<file path="src/rtl/l1_cache_bus_unit.sv">
// l1_cache_bus_unit
//   Bus side of the L1 cache. Runs one transaction at a time on the external
//   bus: a single write-through, a single read, or a whole-line fill of
//   LINE_WORDS 64-bit beats issued back to back.
//
// Ports
//   clk, rst               clock, synchronous active-high reset
//   write_through_req      single write request (highest priority)
//   read_line_req          line fill request
//   read_req               single read request (lowest priority)
//   size, pa, wt_data      request attributes, latched when leaving IDLE
//   line_data, addr_count  captured read data and its beat index
//   line_write             cache data-array write strobe (one per line beat)
//   cache_entry_write      line fill complete, update the tag entry
//   trans_rdy, bus_error   one-cycle completion / failure pulses
//   bus_*                  external bus request side; bus_rdata/ack/err back
//
// Build option
//   L1_BU_TIMEOUT_EN       compile in a watchdog that turns TIMEOUT_CYCLES
//                          un-answered bus_req cycles into a bus error.
module l1_cache_bus_unit #(
  parameter int LINE_WORDS     = 8,
  parameter int TIMEOUT_CYCLES = 255
) (
  input  logic        clk,
  input  logic        rst,
  input  logic        write_through_req,
  input  logic        read_req,
  input  logic        read_line_req,
  input  logic [3:0]  size,
  input  logic [63:0] pa,
  input  logic [63:0] wt_data,
  output logic [63:0] line_data,
  output logic [10:0] addr_count,
  output logic        line_write,
  output logic        cache_entry_write,
  output logic        trans_rdy,
  output logic        bus_error,
  output logic        bus_req,
  output logic        bus_we,
  output logic [3:0]  bus_size,
  output logic [63:0] bus_addr,
  output logic [63:0] bus_wdata,
  input  logic [63:0] bus_rdata,
  input  logic        bus_ack,
  input  logic        bus_err
);

  // Byte-offset bits of a line; cleared to get the line base address.
  localparam int OFFW = $clog2(LINE_WORDS * 8);

  typedef enum logic [2:0] {IDLE, WRITE, READ, LINE, DONE, FAIL} state_e;

  state_e      state_q, state_d;
  logic [10:0] beat_q, beat_d;
  logic [63:0] pa_q, pa_d;
  logic [3:0]  size_q, size_d;
  logic [63:0] wdata_q, wdata_d;
  logic [63:0] line_data_q, line_data_d;
  logic [10:0] addr_count_q, addr_count_d;
  logic        line_write_q, line_write_d;

  logic        active, ack_now, fail_now, last_beat, timeout;
  logic [63:0] line_base;

  assign active    = (state_q == WRITE) || (state_q == READ) || (state_q == LINE);
  assign ack_now   = active && bus_ack && !bus_err;       // bus_err wins over bus_ack
  assign fail_now  = active && (bus_err || timeout);
  assign last_beat = (beat_q == 11'(LINE_WORDS - 1));
  assign line_base = {pa_q[63:OFFW], {OFFW{1'b0}}};

`ifdef L1_BU_TIMEOUT_EN
  localparam int WDW = $clog2(TIMEOUT_CYCLES + 1);
  logic [WDW-1:0] wd_q, wd_d;

  // Counts un-answered cycles of the current beat; any answer restarts it.
  always_comb begin
    wd_d = '0;
    if (active && !bus_ack && !bus_err) wd_d = wd_q + 1'b1;
  end

  assign timeout = active && !bus_ack && !bus_err && (wd_q == WDW'(TIMEOUT_CYCLES - 1));

  always_ff @(posedge clk) begin
    if (rst) wd_q <= '0;
    else     wd_q <= wd_d;
  end
`else
  assign timeout = 1'b0;
`endif

  always_ff @(posedge clk) begin
    if (rst) begin
      state_q      <= IDLE;
      beat_q       <= '0;
      pa_q         <= '0;
      size_q       <= '0;
      wdata_q      <= '0;
      line_data_q  <= '0;
      addr_count_q <= '0;
      line_write_q <= 1'b0;
    end else begin
      state_q      <= state_d;
      beat_q       <= beat_d;
      pa_q         <= pa_d;
      size_q       <= size_d;
      wdata_q      <= wdata_d;
      line_data_q  <= line_data_d;
      addr_count_q <= addr_count_d;
      line_write_q <= line_write_d;
    end
  end

  always_comb begin
    state_d      = state_q;
    beat_d       = beat_q;
    pa_d         = pa_q;
    size_d       = size_q;
    wdata_d      = wdata_q;
    line_data_d  = line_data_q;
    addr_count_d = addr_count_q;
    line_write_d = 1'b0;
    unique case (state_q)
      IDLE: begin
        beat_d = '0;
        if (write_through_req || read_line_req || read_req) begin
          pa_d    = pa;
          size_d  = size;
          wdata_d = wt_data;
        end
        if (write_through_req)  state_d = WRITE;
        else if (read_line_req) state_d = LINE;
        else if (read_req)      state_d = READ;
      end
      WRITE, READ: begin
        if (fail_now) state_d = FAIL;
        else if (ack_now) begin
          state_d = DONE;
          if (state_q == READ) begin
            line_data_d  = bus_rdata;
            addr_count_d = '0;
          end
        end
      end
      LINE: begin
        if (fail_now) state_d = FAIL;
        else if (ack_now) begin
          line_data_d  = bus_rdata;
          addr_count_d = beat_q;
          line_write_d = 1'b1;
          if (last_beat) state_d = DONE;
          else           beat_d  = beat_q + 11'd1;
        end
      end
      default: state_d = IDLE;  // DONE and FAIL last exactly one cycle
    endcase
  end

  // Bus attributes come straight from latched state, so they stay stable
  // for the whole beat and read as zero outside a transaction.
  always_comb begin
    bus_addr  = '0;
    bus_size  = '0;
    bus_wdata = '0;
    unique case (state_q)
      WRITE: begin
        bus_addr  = pa_q;
        bus_size  = size_q;
        bus_wdata = wdata_q;
      end
      READ: begin
        bus_addr = pa_q;
        bus_size = size_q;
      end
      LINE: begin
        bus_addr = line_base + {50'd0, beat_q, 3'b000};
        bus_size = 4'b1000;
      end
      default: ;
    endcase
  end

  assign bus_req           = active;
  assign bus_we            = (state_q == WRITE);
  assign trans_rdy         = (state_q == DONE);
  assign bus_error         = (state_q == FAIL);
  assign line_write        = line_write_q;
  // Only a line fill reaches DONE with a beat strobe still pending.
  assign cache_entry_write = (state_q == DONE) && line_write_q;
  assign line_data         = line_data_q;
  assign addr_count        = addr_count_q;

endmodule

</file>
<file path="config.mk">
export PLATFORM = asap7
export DESIGN_NAME = l1_cache_bus_unit
export DESIGN_NICKNAME = d
export VERILOG_FILES = /design/src/rtl/l1_cache_bus_unit.sv
export SDC_FILE = /design/constraint.sdc
export NUM_CORES = 1
export LEC_CHECK = 0
export CAP_MARGIN = 5
export CORE_MARGIN = 1
export CORE_UTILIZATION = 25
export CORNER = BC
export DETAILED_ROUTE_END_ITERATION = 6
export DONT_BUFFER_PORTS = 1
export PLACE_DENSITY_LB_ADDON = 0.12
export SYNTH_ARGS = -nofsm -noshare
export SYNTH_HDL_FRONTEND = slang
export SYNTH_SLANG_ARGS = --single-unit
</file>
<file path="constraint.sdc">
# times in ps, capacitances in fF
create_clock -name clk -period 870 [get_ports clk]
set_input_delay 174 -clock clk [delete_from_list [all_inputs] [get_ports clk]]
set_output_delay 174 -clock clk [all_outputs]
set_load 1 [all_outputs]
</file>
== After elaboration in Yosys (flattened, before gate mapping) ==
Index checks and enable logic that the tools add are counted.
Cells by class
  reduce and logical (&&, ||, !) cells: 18
  multiplexer cells: 29
  bitwise logic cells: 1
  equal/unequal tests: 16
  add/sub/neg operators: 2
Operators with widths (count)
  $mux 64: 6
  $pmux 64 s2: 2
  $mux 11: 8
  $add 64x14->64: 1
  $pmux 11 s2: 2
  $mux 3: 8
  $add 11x1->11 const B: 1
  $eq 11x3->1 const B: 1
  $pmux 3 s3: 1
  $ne 2x2->1 const B: 4
  $pmux 4 s2: 1
  $reduce_and 4->1: 2
  $eq 3x2->1 const B: 2
  $eq 3x3->1 const B: 2
  $ne 3x3->1 const B: 2
  $reduce_and 6->1: 1
  $logic_and 1x1->1: 4
  $logic_or 1x1->1: 4
  $ne 2x1->1 const B: 2
  $ne 4x4->1 const B: 1
  $reduce_bool 2->1: 2
  $eq 3x1->1 const B: 1
  $logic_not 3->1: 1
  $ne 3x1->1 const B: 1
  other kinds (6): 6
Storage, ports and cells
  word-level logic and storage cells: 74
  input port bits: 203
  output and inout bits: 213
  flip-flop bits (word level): 222

== Depth between registers and ports, before layout ==
Gate-level depths: netlist of the first run.
  depth in word-level cells: 8
  mapped depth: 11
  depth with buffers taken out: 9

== Worst setup path before layout of the first run ==
Ideal clock, no wire load.
  path type: register to output
  start point: register beat_q[4]
  end point: output port bus_addr[63]
  stages on the path, launching flop included: 12
  path buffers: 2
  arrival time: 270.7 ps
  path slack: 425.3 ps
  data required time: 696.0 ps
  cells stage by stage: DFFHQNx1 > BUFx2 > INVx1 > FAx1 > MAJx2 > MAJx2 > OR3x1 > AO21x1 > BUFx3 > OR3x1 > OR4x1 > OAI21x1
On the way
  longest elaborated chain between the ends: 2
RTL lines
  start: declaration: RTL line 55  | logic [10:0] beat_q, beat_d;
  start signal: assignment: RTL line 104  | beat_q <= beat_d;
  $add 64x14->64: RTL line 176  | bus_addr = line_base + {50'd0, beat_q, 3'b000};
  $pmux 64 s2: RTL line 165  | unique case (state_q)
  end: declaration: RTL line 42  | output logic [63:0] bus_addr,
No other way between the ends.

== Final worst setup path of the first run ==
  start point: register beat_q[4]
  end point: output port bus_addr[50]
Same word-level chain as after synthesis.

==> reports/summary.txt, run 1 <==
RUN STATUS
---------------------------------------------------------------------------
Run status ................................................... finished, final reports clean

TIMING
---------------------------------------------------------------------------
Hold violation total from the final report ...................            0
Setup repair after global routing missed its margin ..........           no
Total count of max-transition violations in the final report .            0
Total Negative Setup Slacks ..................................         0 ps
Crit share post-route ........................................        0.720
Slew @ Worst Pin .............................................       245 ps
PnR worst setup slack ........................................       244 ps
Worst clock skew on the final layout .........................      5.40 ps
Timing-limited maximum frequency .............................     1600 MHz
Post-Route Hold Slack ........................................      49.1 ps
Post-route minimum period ....................................       626 ps
Final setup vio count ........................................            0
Relative slew slack ..........................................        0.234

FLOORPLAN
---------------------------------------------------------------------------
Num ports ....................................................          416
Starting density of the core .................................        0.254
Full die area ................................................      798 um2
Number of placement rows .....................................           96
Die height ...................................................      28.3 um
Core Area ....................................................      679 um2
Floorplan die width ..........................................      28.3 um

CLOCK NETWORK
---------------------------------------------------------------------------
Root buffer cell ............................................. BUFx8_ASAP7_75t_R
Cts bufs inserted ............................................           16
Sink Count ...................................................          222
Clock transition at the registers of the reported paths ......        13 ps
Post-cts gate resize count ...................................            0
Clock tree from TritonCTS ....................................        built
H-tree levels ................................................            1
Worst-case clock buffer depth ................................            3
Skew-Pair Late Insertion Delay ...............................        65 ps
Buffer count from post-CTS setup fixing ......................            0
Quantity of hold-fixing buffers added after cts ..............            0

WORST SETUP PATH
---------------------------------------------------------------------------
Crit path capture type ....................................... primary output
Worst flop-to-flop path startpoint ...........................   state_q[1]
Critical Path AT .............................................       452 ps
Setup Crit Path Kind ......................................... flop to primary output
Setup slack of the worst register-to-register path ...........       520 ps
CP max FO ....................................................           25
WP data required .............................................       696 ps
Crit Reg-Reg Endpoint ........................................    beat_q[1]
Setup crit start kind ........................................         flop
Number of cells on the worst reg-to-reg path .................            7

ROUTING
---------------------------------------------------------------------------
Via-to-Cell Ratio ............................................         8.18
Routed vias ..................................................        12600
Remaining DRCs ...............................................            0
Final Routed Wirelength ......................................      5590 um
Count of antenna-violating nets left after detailed routing ..            0
Total iterations of the first detailed-routing run ...........            4
Drt initial violations .......................................          236
Average wire per cell in the routed design ...................      3.64 um

PLACE
---------------------------------------------------------------------------
Placer congestion estimate ...................................        0.567
HPWL after detailed placement ................................      3920 um
Instance count after placement with tap cells included .......         1507
IO Port Bufs .................................................            0
Placed standard-cell area ....................................      171 um2
Worst setup slack after placement ............................       310 ps

CELLS AND AREA
---------------------------------------------------------------------------
Final Core Density ...........................................        0.261
Most frequent cells in the layout ............................ DFFHQNx1_ASAP7_75t_R (222), OA211x2_ASAP7_75t_R (206), INVx1_ASAP7_75t_R (135)
Count of antenna diodes in the layout ........................            0
Filler Cell Count ............................................         3071
Layout Cells excl Fill .......................................         1535
Post-synthesis to final-layout area growth ...................        2.74%
Fraction of final layout cells sized beyond drive strength 1 .        0.312
Commonest non-fill, non-tap cell in the layout ............... DFFHQNx1_ASAP7_75t_R
Final Net Count ..............................................         1489
Final std cell area, no fill .................................      177 um2

GLOBAL ROUTING
---------------------------------------------------------------------------
GR Layer Usage M4 ............................................       0.0493
Maximum number of pins on one net before global-route repair .          123
Layer carrying the most global-route usage ...................           M2
M3 capacity usage during global routing ......................        0.133
Global route total overflow ..................................            0
M2 Use GR ....................................................        0.185
Tot GR Track Use .............................................       0.0797
Vias in the first global route ...............................        11200
Global-route wire length before repair .......................      7760 um

WORST HOLD PATH
---------------------------------------------------------------------------
Origin of the worst min-delay path ........................... addr_count[6]
Worst hold-check path type ................................... flop to flop
Worst Hold Path Cells ........................................            2
Worst hold path endpoint ..................................... addr_count[6]

SYNTH
---------------------------------------------------------------------------
Synth warn ...................................................            1
Flops & latches, synth .......................................          222
Top area cells in the synthesized netlist .................... DFFHQNx1_ASAP7_75t_R (38%), OA211x2_ASAP7_75t_R (14%), NAND2x1_ASAP7_75t_R (6.0%)
Count of distinct cell types in the synthesized netlist ......           37
Syn nets .....................................................         1587
Primary flip-flop cell chosen by synthesis mapping ........... DFFHQNx1_ASAP7_75t_R
Average cell area after synthesis ............................    0.125 um2
Post-synth design cell area ..................................      172 um2
Fraction of the yosys area taken by sequential cells .........        0.376
Synth async-reset ratio ......................................            0
Library cell with the largest summed area after synthesis .... DFFHQNx1_ASAP7_75t_R
Yosys top cell area share ....................................        0.376
Cells after synthesis ........................................         1383

POWER AND IR DROP
---------------------------------------------------------------------------
Post-layout power ............................................      1.16 mW
Share of total power in sequential cells .....................        0.459
Cell Pwr Density .............................................  6560 nW/um2
Internal Dissipation .........................................     0.780 mW
Clock power frac .............................................        0.288
Logic pwr share ..............................................        0.253
Static leakage power .........................................       109 nW
Fraction of power spent switching nets .......................        0.329
Switching power of the nets ..................................     0.381 mW
Max rail drop VDD ............................................    0.00173 V

FLOW RUN
---------------------------------------------------------------------------
Max-cap check violation count ................................            0

[worst max-delay path by stage]
stage,start,end,slack (ps),cells after the start
final,beat_q[4],bus_addr[50],244,9
after global routing,beat_q[4],bus_addr[50],223,9
after CTS,beat_q[4],bus_addr[50],235,9
after detailed placement,beat_q[4],bus_addr[50],310,9
after global placement,beat_q[4],bus_addr[50],313,9
after floorplan,beat_q[4],bus_addr[63],425,11
[area by class of cell]
class / instances / area (um2) / area share
Inverter: 136 / 5.98 / 0.0338
Clock buffer: 21 / 5.44 / 0.0307
Timing Repair Buffer: 13 / 1.49 / 0.00840
Sequential cell: 222 / 64.7 / 0.366
Multi-Input combinational cell: 896 / 91.8 / 0.519
Tap cell: 241 / 7.03 / 0.0397
Clock inverter: 6 / 0.525 / 0.00297
[cell usage after synthesis, drive strengths merged (3+ instances only)]
master	instances
NOR2	89
OR5	16
OA21	31
AOI22	7
AND4	7
MAJ	5
OAI21	40
XNOR2	9
AND2	9
OAI22	7
DFFHQN	222
AND3	16
OR2	86
AO21	78
NAND2	119
OA211	206
AOI211	3
NOR3	8
OR4	57
BUF	129
XOR2	3
INV	136
OR3	70
AOI21	18
OA22	3
[state kept, by name (all words and copies together), names as in the netlist]
signal	flops
addr_count	11
state_q	3
line_data	64
pa_q	64
line_write	1
beat_q	11
wdata_q	64
size_q	4
[worst max-delay path: stages (launching register included)]
cell and delay (ps):
DFFHQNx1_ASAP7_75t_R 58, INVx1_ASAP7_75t_R 24, FAx1_ASAP7_75t_R 23, MAJx2_ASAP7_75t_R 26, MAJx2_ASAP7_75t_R 23, OR3x1_ASAP7_75t_R 23, AO21x1_ASAP7_75t_R 66, OR3x1_ASAP7_75t_R 68
OA211x2_ASAP7_75t_R 36, OA22x2_ASAP7_75t_R 21
[cells by family (layout without fill, tap and decap cells)]
logic type / count (synthesis) / count (layout) / synth area share
and+or+nand+nor: 479 / 479 / 0.256
AOI/OAI and AO/OA: 399 / 399 / 0.260
buffers and inverters: 265 / 176 / 0.0918
DFF: 222 / 222 / 0.376
xor gates and xnor gates: 12 / 12 / 0.0112
adders and majority gates: 6 / 6 / 0.00499
[per-layer routing]
layer	routed length, um	part of all wire	vias up
M5	364	0.065	4
M2	2270	0.41	6930
M6	0	0	0
M1	-	-	4610
M7	0	0	-
M3	2210	0.40	764
M4	742	0.13	244
[power by group through the flow]
stage               clock network [mW]  logic [mW]  registers, mW
floorplan                            0       0.277          0.524
global placement                     0       0.294          0.544
detailed placement                   0       0.294          0.544
CTS                              0.342       0.295          0.532
global route                     0.354       0.310          0.536
finish                           0.334       0.294          0.532
(Power assumes the default switching activity.)
==> inputs of run 2 (changes only) <==
- ABC_AREA: not set -> 1
- clock period: 870 -> 630 ps (I/O delays scaled with it)
==> run 2 against run 1 <==
  * Sequential power grew 45%
  * Hold slack got worse by 4.7 ps
  * Register-to-register slack got worse by 270 ps
  * Clock skew up 1.6 ps
  * Sequential share of layout area is 3.6 points lower
  * Largest cell class unchanged
==> reports/summary.txt, run 2 <==
WORST HOLD PATH
---------------------------------------------------------------------------
Worst Hold Path Cells ........................................            1   was 2
Origin of the worst min-delay path ...........................    beat_q[1]   was addr_count[6]
Worst hold-check path type ................................... flop to flop   unchanged
Worst hold path endpoint .....................................    beat_q[1]   was addr_count[6]

GLOBAL ROUTING
---------------------------------------------------------------------------
Tot GR Track Use .............................................       0.0789   was 0.0797
Maximum number of pins on one net before global-route repair .           75   was 123
Vias in the first global route ...............................        11900   was 11200
Global route total overflow ..................................            0   unchanged
Global-route wire length before repair .......................      8270 um   was 7760 um

POWER AND IR DROP
---------------------------------------------------------------------------
Cell Pwr Density .............................................  9130 nW/um2   was 6560 nW/um2
Max rail drop VDD ............................................    0.00199 V   was 0.00173 V
Static leakage power .........................................       118 nW   was 109 nW

SYNTH
---------------------------------------------------------------------------
Synth async-reset ratio ......................................            0   unchanged
Cell with the most instances after synthesis ................. OA21x2_ASAP7_75t_R   was DFFHQNx1_ASAP7_75t_R
Synth warn ...................................................            1   unchanged
Top area cells in the synthesized netlist .................... DFFHQNx1_ASAP7_75t_R (34%), OA21x2_ASAP7_75t_R (12%), NAND2x1_ASAP7_75t_R (9.5%)   was DFFHQNx1_ASAP7_75t_R (38%), OA211x2_ASAP7_75t_R (14%), NAND2x1_ASAP7_75t_R (6.0%)
Count of distinct cell types in the synthesized netlist ......           38   was 37
Primary flip-flop cell chosen by synthesis mapping ........... DFFHQNx1_ASAP7_75t_R   unchanged
Flops & latches, synth .......................................          222   unchanged
Syn nets .....................................................         1777   was 1587
Yosys top cell area share ....................................        0.341   was 0.376
Library cell with the largest summed area after synthesis .... DFFHQNx1_ASAP7_75t_R   unchanged
Fraction of the yosys area taken by sequential cells .........        0.341   was 0.376
Post-synth design cell area ..................................      190 um2   was 172 um2
Cells after synthesis ........................................         1573   was 1383
Average cell area after synthesis ............................    0.121 um2   was 0.125 um2
Synth cell count leaders ..................................... OA21x2_ASAP7_75t_R (224), DFFHQNx1_ASAP7_75t_R (222), NAND2x1_ASAP7_75t_R (206), INVx1_ASAP7_75t_R (186), NOR2x1_ASAP7_75t_R (175)   was DFFHQNx1_ASAP7_75t_R (222), OA211x2_ASAP7_75t_R (206), INVx1_ASAP7_75t_R (136), NAND2x1_ASAP7_75t_R (119), BUFx2_ASAP7_75t_R (113)

CELLS AND AREA
---------------------------------------------------------------------------
Most frequent cells in the layout ............................ OA21x2_ASAP7_75t_R (224), DFFHQNx1_ASAP7_75t_R (222), NAND2x1_ASAP7_75t_R (205)   was DFFHQNx1_ASAP7_75t_R (222), OA211x2_ASAP7_75t_R (206), INVx1_ASAP7_75t_R (135)
Final Core Density ...........................................        0.262   was 0.261
Final Net Count ..............................................         1698   was 1489
Fraction of final layout cells sized beyond drive strength 1 .        0.313   was 0.312
Filler Cell Count ............................................         3362   was 3071
Post-synthesis to final-layout area growth ...................        3.42%   was 2.74%
Count of antenna diodes in the layout ........................            0   unchanged
Commonest non-fill, non-tap cell in the layout ............... OA21x2_ASAP7_75t_R   was DFFHQNx1_ASAP7_75t_R

CLOCK NETWORK
---------------------------------------------------------------------------
H-tree levels ................................................            1   unchanged
Quantity of hold-fixing buffers added after cts ..............            0   unchanged
Skew-Pair Late Insertion Delay ...............................        70 ps   was 65 ps
Cts bufs inserted ............................................           16   unchanged
Buffer count from post-CTS setup fixing ......................            0   unchanged
Clock transition at the registers of the reported paths ......        16 ps   was 13 ps
Sink Count ...................................................          222   unchanged
Worst-case clock buffer depth ................................            3   unchanged
Clock tree from TritonCTS ....................................        built   unchanged
Root buffer cell ............................................. BUFx8_ASAP7_75t_R   unchanged
Post-cts gate resize count ...................................            0   unchanged

FLOW RUN
---------------------------------------------------------------------------
Max-cap check violation count ................................            0   unchanged

WORST SETUP PATH
---------------------------------------------------------------------------
Most common cell type on the critical path ................... AND2x2_ASAP7_75t_R
Worst flop-to-flop path startpoint ...........................   state_q[2]   was state_q[1]
Top delay family on crit path ................................ simple AND/OR/NAND/NOR gates   was compound AO/OA/AOI/OAI gates
Setup crit start kind ........................................         flop   unchanged
Setup Crit Path Kind ......................................... flop to primary output   unchanged
Start point of the critical path .............................   state_q[1]   was beat_q[4]
Number of cells on the worst reg-to-reg path .................            9   was 7
Crit path capture type ....................................... primary output   unchanged
Crit. path cell count ........................................            7   was 9
WP buf/inv ...................................................            2   was 1
Critical Path, Cell by Cell .................................. NAND2x2 > INVx1 > NOR2x1 > AND2x2 > INVx2 > AND2x2 > OAI21x1   was INVx1 > FAx1 > MAJx2 > MAJx2 > OR3x1 > AO21x1 > OR3x1 > OA211x2 > OA22x2
Critical Path AT .............................................       396 ps   was 452 ps
WP data required .............................................       504 ps   was 696 ps
Slowest Stage Delay on Critical Path .........................        78 ps   was 68 ps
Crit Reg-Reg Endpoint ........................................  wdata_q[19]   was beat_q[1]
Setup slack of the worst register-to-register path ...........       252 ps   was 520 ps
Cell type of the slowest stage on the worst timing path ...... INVx2_ASAP7_75t_R   was OR3x1_ASAP7_75t_R
CP max FO ....................................................           35   was 25

TIMING
---------------------------------------------------------------------------
Slew @ Worst Pin .............................................       230 ps   was 245 ps
Post-Route Hold Slack ........................................      44.4 ps   was 49.1 ps
Timing-limited maximum frequency .............................     1920 MHz
Relative slew slack ..........................................        0.281   was 0.234
Final setup vio count ........................................            0   unchanged
PnR worst setup slack ........................................       108 ps   was 244 ps
Setup repair after global routing missed its margin ..........           no   unchanged
Crit share post-route ........................................        0.829
Post-route minimum period ....................................       522 ps
Hold violation total from the final report ...................            0   unchanged
Total count of max-transition violations in the final report .            0   unchanged
Worst clock skew on the final layout .........................      7.02 ps   was 5.40 ps
Total Negative Setup Slacks ..................................         0 ps   unchanged

ROUTING
---------------------------------------------------------------------------
Remaining DRCs ...............................................            0   unchanged
Routed vias ..................................................        13300   was 12600
Via-to-Cell Ratio ............................................         7.58   was 8.18
Count of antenna-violating nets left after detailed routing ..            0   unchanged
Drt initial violations .......................................          225   was 236
Total iterations of the first detailed-routing run ...........            4   unchanged
Average wire per cell in the routed design ...................      3.42 um   was 3.64 um
Final Routed Wirelength ......................................      6000 um   was 5590 um

FLOORPLAN
---------------------------------------------------------------------------
Starting density of the core .................................        0.253   was 0.254
Die height ...................................................      29.6 um   was 28.3 um
Floorplan die width ..........................................      29.6 um   was 28.3 um
Full die area ................................................      875 um2   was 798 um2
Number of placement rows .....................................          101   was 96
Core Area ....................................................      751 um2   was 679 um2
Num ports ....................................................          416   unchanged

RUN STATUS
---------------------------------------------------------------------------
Run status ................................................... finished, final reports clean   unchanged

PLACE
---------------------------------------------------------------------------
IO Port Bufs .................................................            0   unchanged
HPWL after detailed placement ................................      4560 um   was 3920 um
Placer congestion estimate ...................................        0.567   about the same
Worst setup slack after placement ............................       170 ps   was 310 ps

run 2: worst max path at each step:
stage | to | slack [ps]
2_1_floorplan | bus_addr[38] | 258
3_3_place_gp | bus_addr[15] | 173
3_5_place_dp | bus_addr[15] | 170
4_1_cts | bus_addr[15] | 92
5_1_grt | bus_addr[15] | 86
6_report | bus_addr[15] | 108
run 2: kinds of logic (layout without fill, tap and decap cells):
logic type / Yosys count / count (layout) / synth area share
buffers and inverters: 302 / 233 / 0.0933
AO/OA/AOI/OAI: 497 / 497 / 0.286
AND/OR/NAND/NOR: 522 / 522 / 0.255
XOR/XNOR: 27 / 27 / 0.0230
adder cells (fa/ha/maj): 3 / 3 / 0.00245
flip-flops: 222 / 222 / 0.341
run 2: layout make-up:
class	instances	area (um2)	area share
sequential	222	64.7	0.329
tap	253	7.38	0.0375
inverter	192	8.57	0.0436
multi-input combinational	1049	108	0.548
clock inverter	7	1.09	0.00556
clock buffer	21	5.47	0.0278
timing repair buffer	13	1.66	0.00845
run 2: through the flow:
stage,instance area [um2],std cells,power [mW]
floorplan,190,1573,1.28
global placement,190,1728,1.33
detailed placement,190,1729,1.33
CTS,197,1757,1.81
global route,197,1757,1.86
finish,197,1757,1.79
run 2: power breakdown:
group	switching (mW)	internal, mW
Clock	0.232	0.254
Sequential	0.0943	0.677
Combinational	0.309	0.229
Total	0.635	1.16
run 2: metal layers:
metal,routed length [um],part of all wire,GRT usage,vias to the layer above
M7,0,0,0,-
M6,0,0,0,0
M5,329,0.055,0.0259,4
M4,862,0.14,0.0531,228
M3,2380,0.40,0.134,802
M2,2430,0.40,0.179,7290
M1,-,-,-,4987
run 2: worst register-to-register path: cells and delay by family (launching register included):
family / cells / stage delay (ps)
DFF: 1 / 66
AOI/OAI and AO/OA: 1 / 22
and+or+nand+nor: 3 / 68
buffers and inverters: 5 / 215
==> inputs of run 3 (changes only) <==
- ABC_AREA: 1 -> 0
- clock period: 630 -> 470 ps (I/O delays scaled with it)
==> run 3 against run 2 <==
  * Clock-buffer cell count grew 2
  * Die area decreased by 8.8%
  * Final cell count decreased by 12%
  * Clock skew fell by 1.0 ps
  * Clock power grew 32%
  * Cell area decreased by 8.8%
  * Hold slack lost 14 ps
  * Sequential power is 27% higher
  * Utilization is 0.23 points higher
  * Sequential share of layout area grew 3.2 points
  * Global-route usage increased by 0.060 points
  * Non-clock buffer count rose by 15
  * Critical path type unchanged
==> reports/summary.txt, run 3 (synthesized netlist as in run 1, its figures left out) <==
CELLS AND AREA
---------------------------------------------------------------------------
Layout Cells excl Fill .......................................         1551   was 1757
Fraction of final layout cells sized beyond drive strength 1 .        0.323   was 0.313
Final Net Count ..............................................         1504   was 1698
Most frequent cells in the layout ............................ DFFHQNx1_ASAP7_75t_R (221), OA211x2_ASAP7_75t_R (206), INVx1_ASAP7_75t_R (135)   was OA21x2_ASAP7_75t_R (224), DFFHQNx1_ASAP7_75t_R (222), NAND2x1_ASAP7_75t_R (205)
Post-synthesis to final-layout area growth ...................        4.05%   was 3.42%
Count of antenna diodes in the layout ........................            0   unchanged
Commonest non-fill, non-tap cell in the layout ............... DFFHQNx1_ASAP7_75t_R   was OA21x2_ASAP7_75t_R

CLOCK NETWORK
---------------------------------------------------------------------------
Root buffer cell ............................................. BUFx8_ASAP7_75t_R   unchanged
Worst-case clock buffer depth ................................            3   unchanged
Cts bufs inserted ............................................           16   unchanged
Sink Count ...................................................          222   unchanged
Clock tree from TritonCTS ....................................        built   unchanged
Clock transition at the registers of the reported paths ......        13 ps   was 16 ps
Skew-Pair Late Insertion Delay ...............................        67 ps   was 70 ps
H-tree levels ................................................            1   unchanged

WORST SETUP PATH
---------------------------------------------------------------------------
WP data required .............................................       376 ps   was 504 ps
Slowest Stage Delay on Critical Path .........................        51 ps   was 78 ps
Setup crit start kind ........................................         flop   unchanged
CP max FO ....................................................           16   was 35
Critical Path, Cell by Cell .................................. NOR2x1 > FAx1 > MAJx2 > MAJx2 > OR3x1 > AO21x2 > BUFx6f > OR3x1 > OR4x1 > OAI21x1   was NAND2x2 > INVx1 > NOR2x1 > AND2x2 > INVx2 > AND2x2 > OAI21x1
WP buf/inv ...................................................            1   was 2
Cell type of the slowest stage on the worst timing path ...... DFFHQNx2_ASAP7_75t_R   was INVx2_ASAP7_75t_R
Top delay family on crit path ................................ simple AND/OR/NAND/NOR gates   unchanged
Crit path capture type ....................................... primary output   unchanged
Critical Path AT .............................................       363 ps   was 396 ps
Setup Crit Path Kind ......................................... flop to primary output   unchanged

WORST HOLD PATH
---------------------------------------------------------------------------
Worst hold-check path type ................................... primary input to flop   was flop to flop

TIMING
---------------------------------------------------------------------------
Final setup vio count ........................................            0   unchanged
Post-Route Hold Slack ........................................      30.5 ps   was 44.4 ps
Total Negative Setup Slacks ..................................         0 ps   unchanged
Timing-limited maximum frequency .............................     2190 MHz
Slew @ Worst Pin .............................................       191 ps   was 230 ps
Relative slew slack ..........................................        0.402   was 0.281
Crit share post-route ........................................        0.972
Total count of max-transition violations in the final report .            0   unchanged
Worst clock skew on the final layout .........................      5.99 ps   was 7.02 ps
Hold violation total from the final report ...................            0   unchanged
Post-route minimum period ....................................       457 ps
Setup repair after global routing missed its margin ..........           no   unchanged

GLOBAL ROUTING
---------------------------------------------------------------------------
Maximum number of pins on one net before global-route repair .          108   was 75
Vias in the first global route ...............................        11100   was 11900
Tot GR Track Use .............................................       0.0795   was 0.0789
Global route total overflow ..................................            0   unchanged
Global-route wire length before repair .......................      7740 um   was 8270 um

ROUTING
---------------------------------------------------------------------------
Routed vias ..................................................        12600   was 13300
Total iterations of the first detailed-routing run ...........            4   unchanged
Final Routed Wirelength ......................................      5590 um   was 6000 um
Average wire per cell in the routed design ...................      3.60 um   was 3.42 um
Drt initial violations .......................................          360   was 225
Count of antenna-violating nets left after detailed routing ..            0   unchanged
Via-to-Cell Ratio ............................................         8.15   was 7.58
Remaining DRCs ...............................................            0   unchanged

FLOORPLAN
---------------------------------------------------------------------------
Starting density of the core .................................        0.254   was 0.253
Num ports ....................................................          416   unchanged
Core Area ....................................................      679 um2   was 751 um2
Number of placement rows .....................................           96   was 101
Floorplan die width ..........................................      28.3 um   was 29.6 um
Die height ...................................................      28.3 um   was 29.6 um
Full die area ................................................      798 um2   was 875 um2

POWER AND IR DROP
---------------------------------------------------------------------------
Post-layout power ............................................      2.17 mW   was 1.79 mW
Cell Pwr Density ............................................. 12100 nW/um2   was 9130 nW/um2
Static leakage power .........................................       112 nW   was 118 nW
Max rail drop VDD ............................................    0.00357 V   was 0.00199 V

PLACE
---------------------------------------------------------------------------
HPWL after detailed placement ................................      4020 um   was 4560 um
Placer congestion estimate ...................................        0.568   was 0.567
IO Port Bufs .................................................            0   unchanged
Instance count after placement with tap cells included .......         1519   was 1729

RUN STATUS
---------------------------------------------------------------------------
Run status ................................................... finished, final reports clean   unchanged

FLOW RUN
---------------------------------------------------------------------------
Max-cap check violation count ................................            0   unchanged

==> run 3: changes by cell type in the layout (fill, tap and decap cells not counted), moves of 23 or more <==
cell | previous run | this run
OA21x2_ASAP7_75t_R | 224 | 31
OA211x2_ASAP7_75t_R | 101 | 206
NAND2x1_ASAP7_75t_R | 205 | 118
NOR2x1_ASAP7_75t_R | 175 | 89
OR2x2_ASAP7_75t_R | 1 | 84
OR3x1_ASAP7_75t_R | 1 | 66
AO21x1_ASAP7_75t_R | 25 | 77
INVx1_ASAP7_75t_R | 183 | 135
OAI21x1_ASAP7_75t_R | 86 | 40
OR4x1_ASAP7_75t_R | 14 | 54
AND2x2_ASAP7_75t_R | 47 | 9
AOI21x1_ASAP7_75t_R | 41 | 18
==> run 3: final timing paths <==
check                               startpoint             end  slack (ps)  depth (start not counted)
worst max-delay path                 beat_q[3]    bus_addr[63]          13                         10
worst min register to register  addr_count[10]  addr_count[10]          49                          2
worst max register to register      state_q[2]       beat_q[1]         134                          7
worst min-delay path                       rst   addr_count[5]          30                          1
==> run 3: timing repair <==
action	4_1_cts	5_1_grt
resized for setup	2	2
setup endpoints to repair	12	6
pin swaps	0	2
setup buffers	0	4
hold buffers	0	0
==> run 3: metal layers <==
metal,vias up,GRT usage,wire length (um)
M2,6897,0.188,2300
M4,249,0.0449,737
M5,0,0.0283,363
M7,-,0,0
M6,0,0,0
M1,4641,-,-
M3,856,0.133,2190
==> run 3: cell type report <==
cell class	instances	area (um2)
Tap cell	241	7.03
Multi-Input combinational cell	896	91.9
Timing Repair Buffer	28	3.09
Inverter	136	5.98
Sequential cell	222	64.7
Clock inverter	5	0.744
Clock buffer	23	5.74
Fill cell	3040	500
==> run 3: report_power, final <==
part | leakage (nW) | internal, mW | total (mW) | switching (mW)
registers | 36.0 | 0.865 | 0.982 | 0.117
clock network | 6.04 | 0.344 | 0.642 | 0.298
logic | 70.0 | 0.245 | 0.543 | 0.298
==> run 3: per-stage QoR <==
stage	worst slack (ps)	util	cell area (um2)
global route	0.0802	0.264	179
global placement	62.4	0.254	172
finish	13.4	0.264	179
CTS	3.92	0.263	179
detailed placement	61.6	0.254	172
floorplan	105	-	172
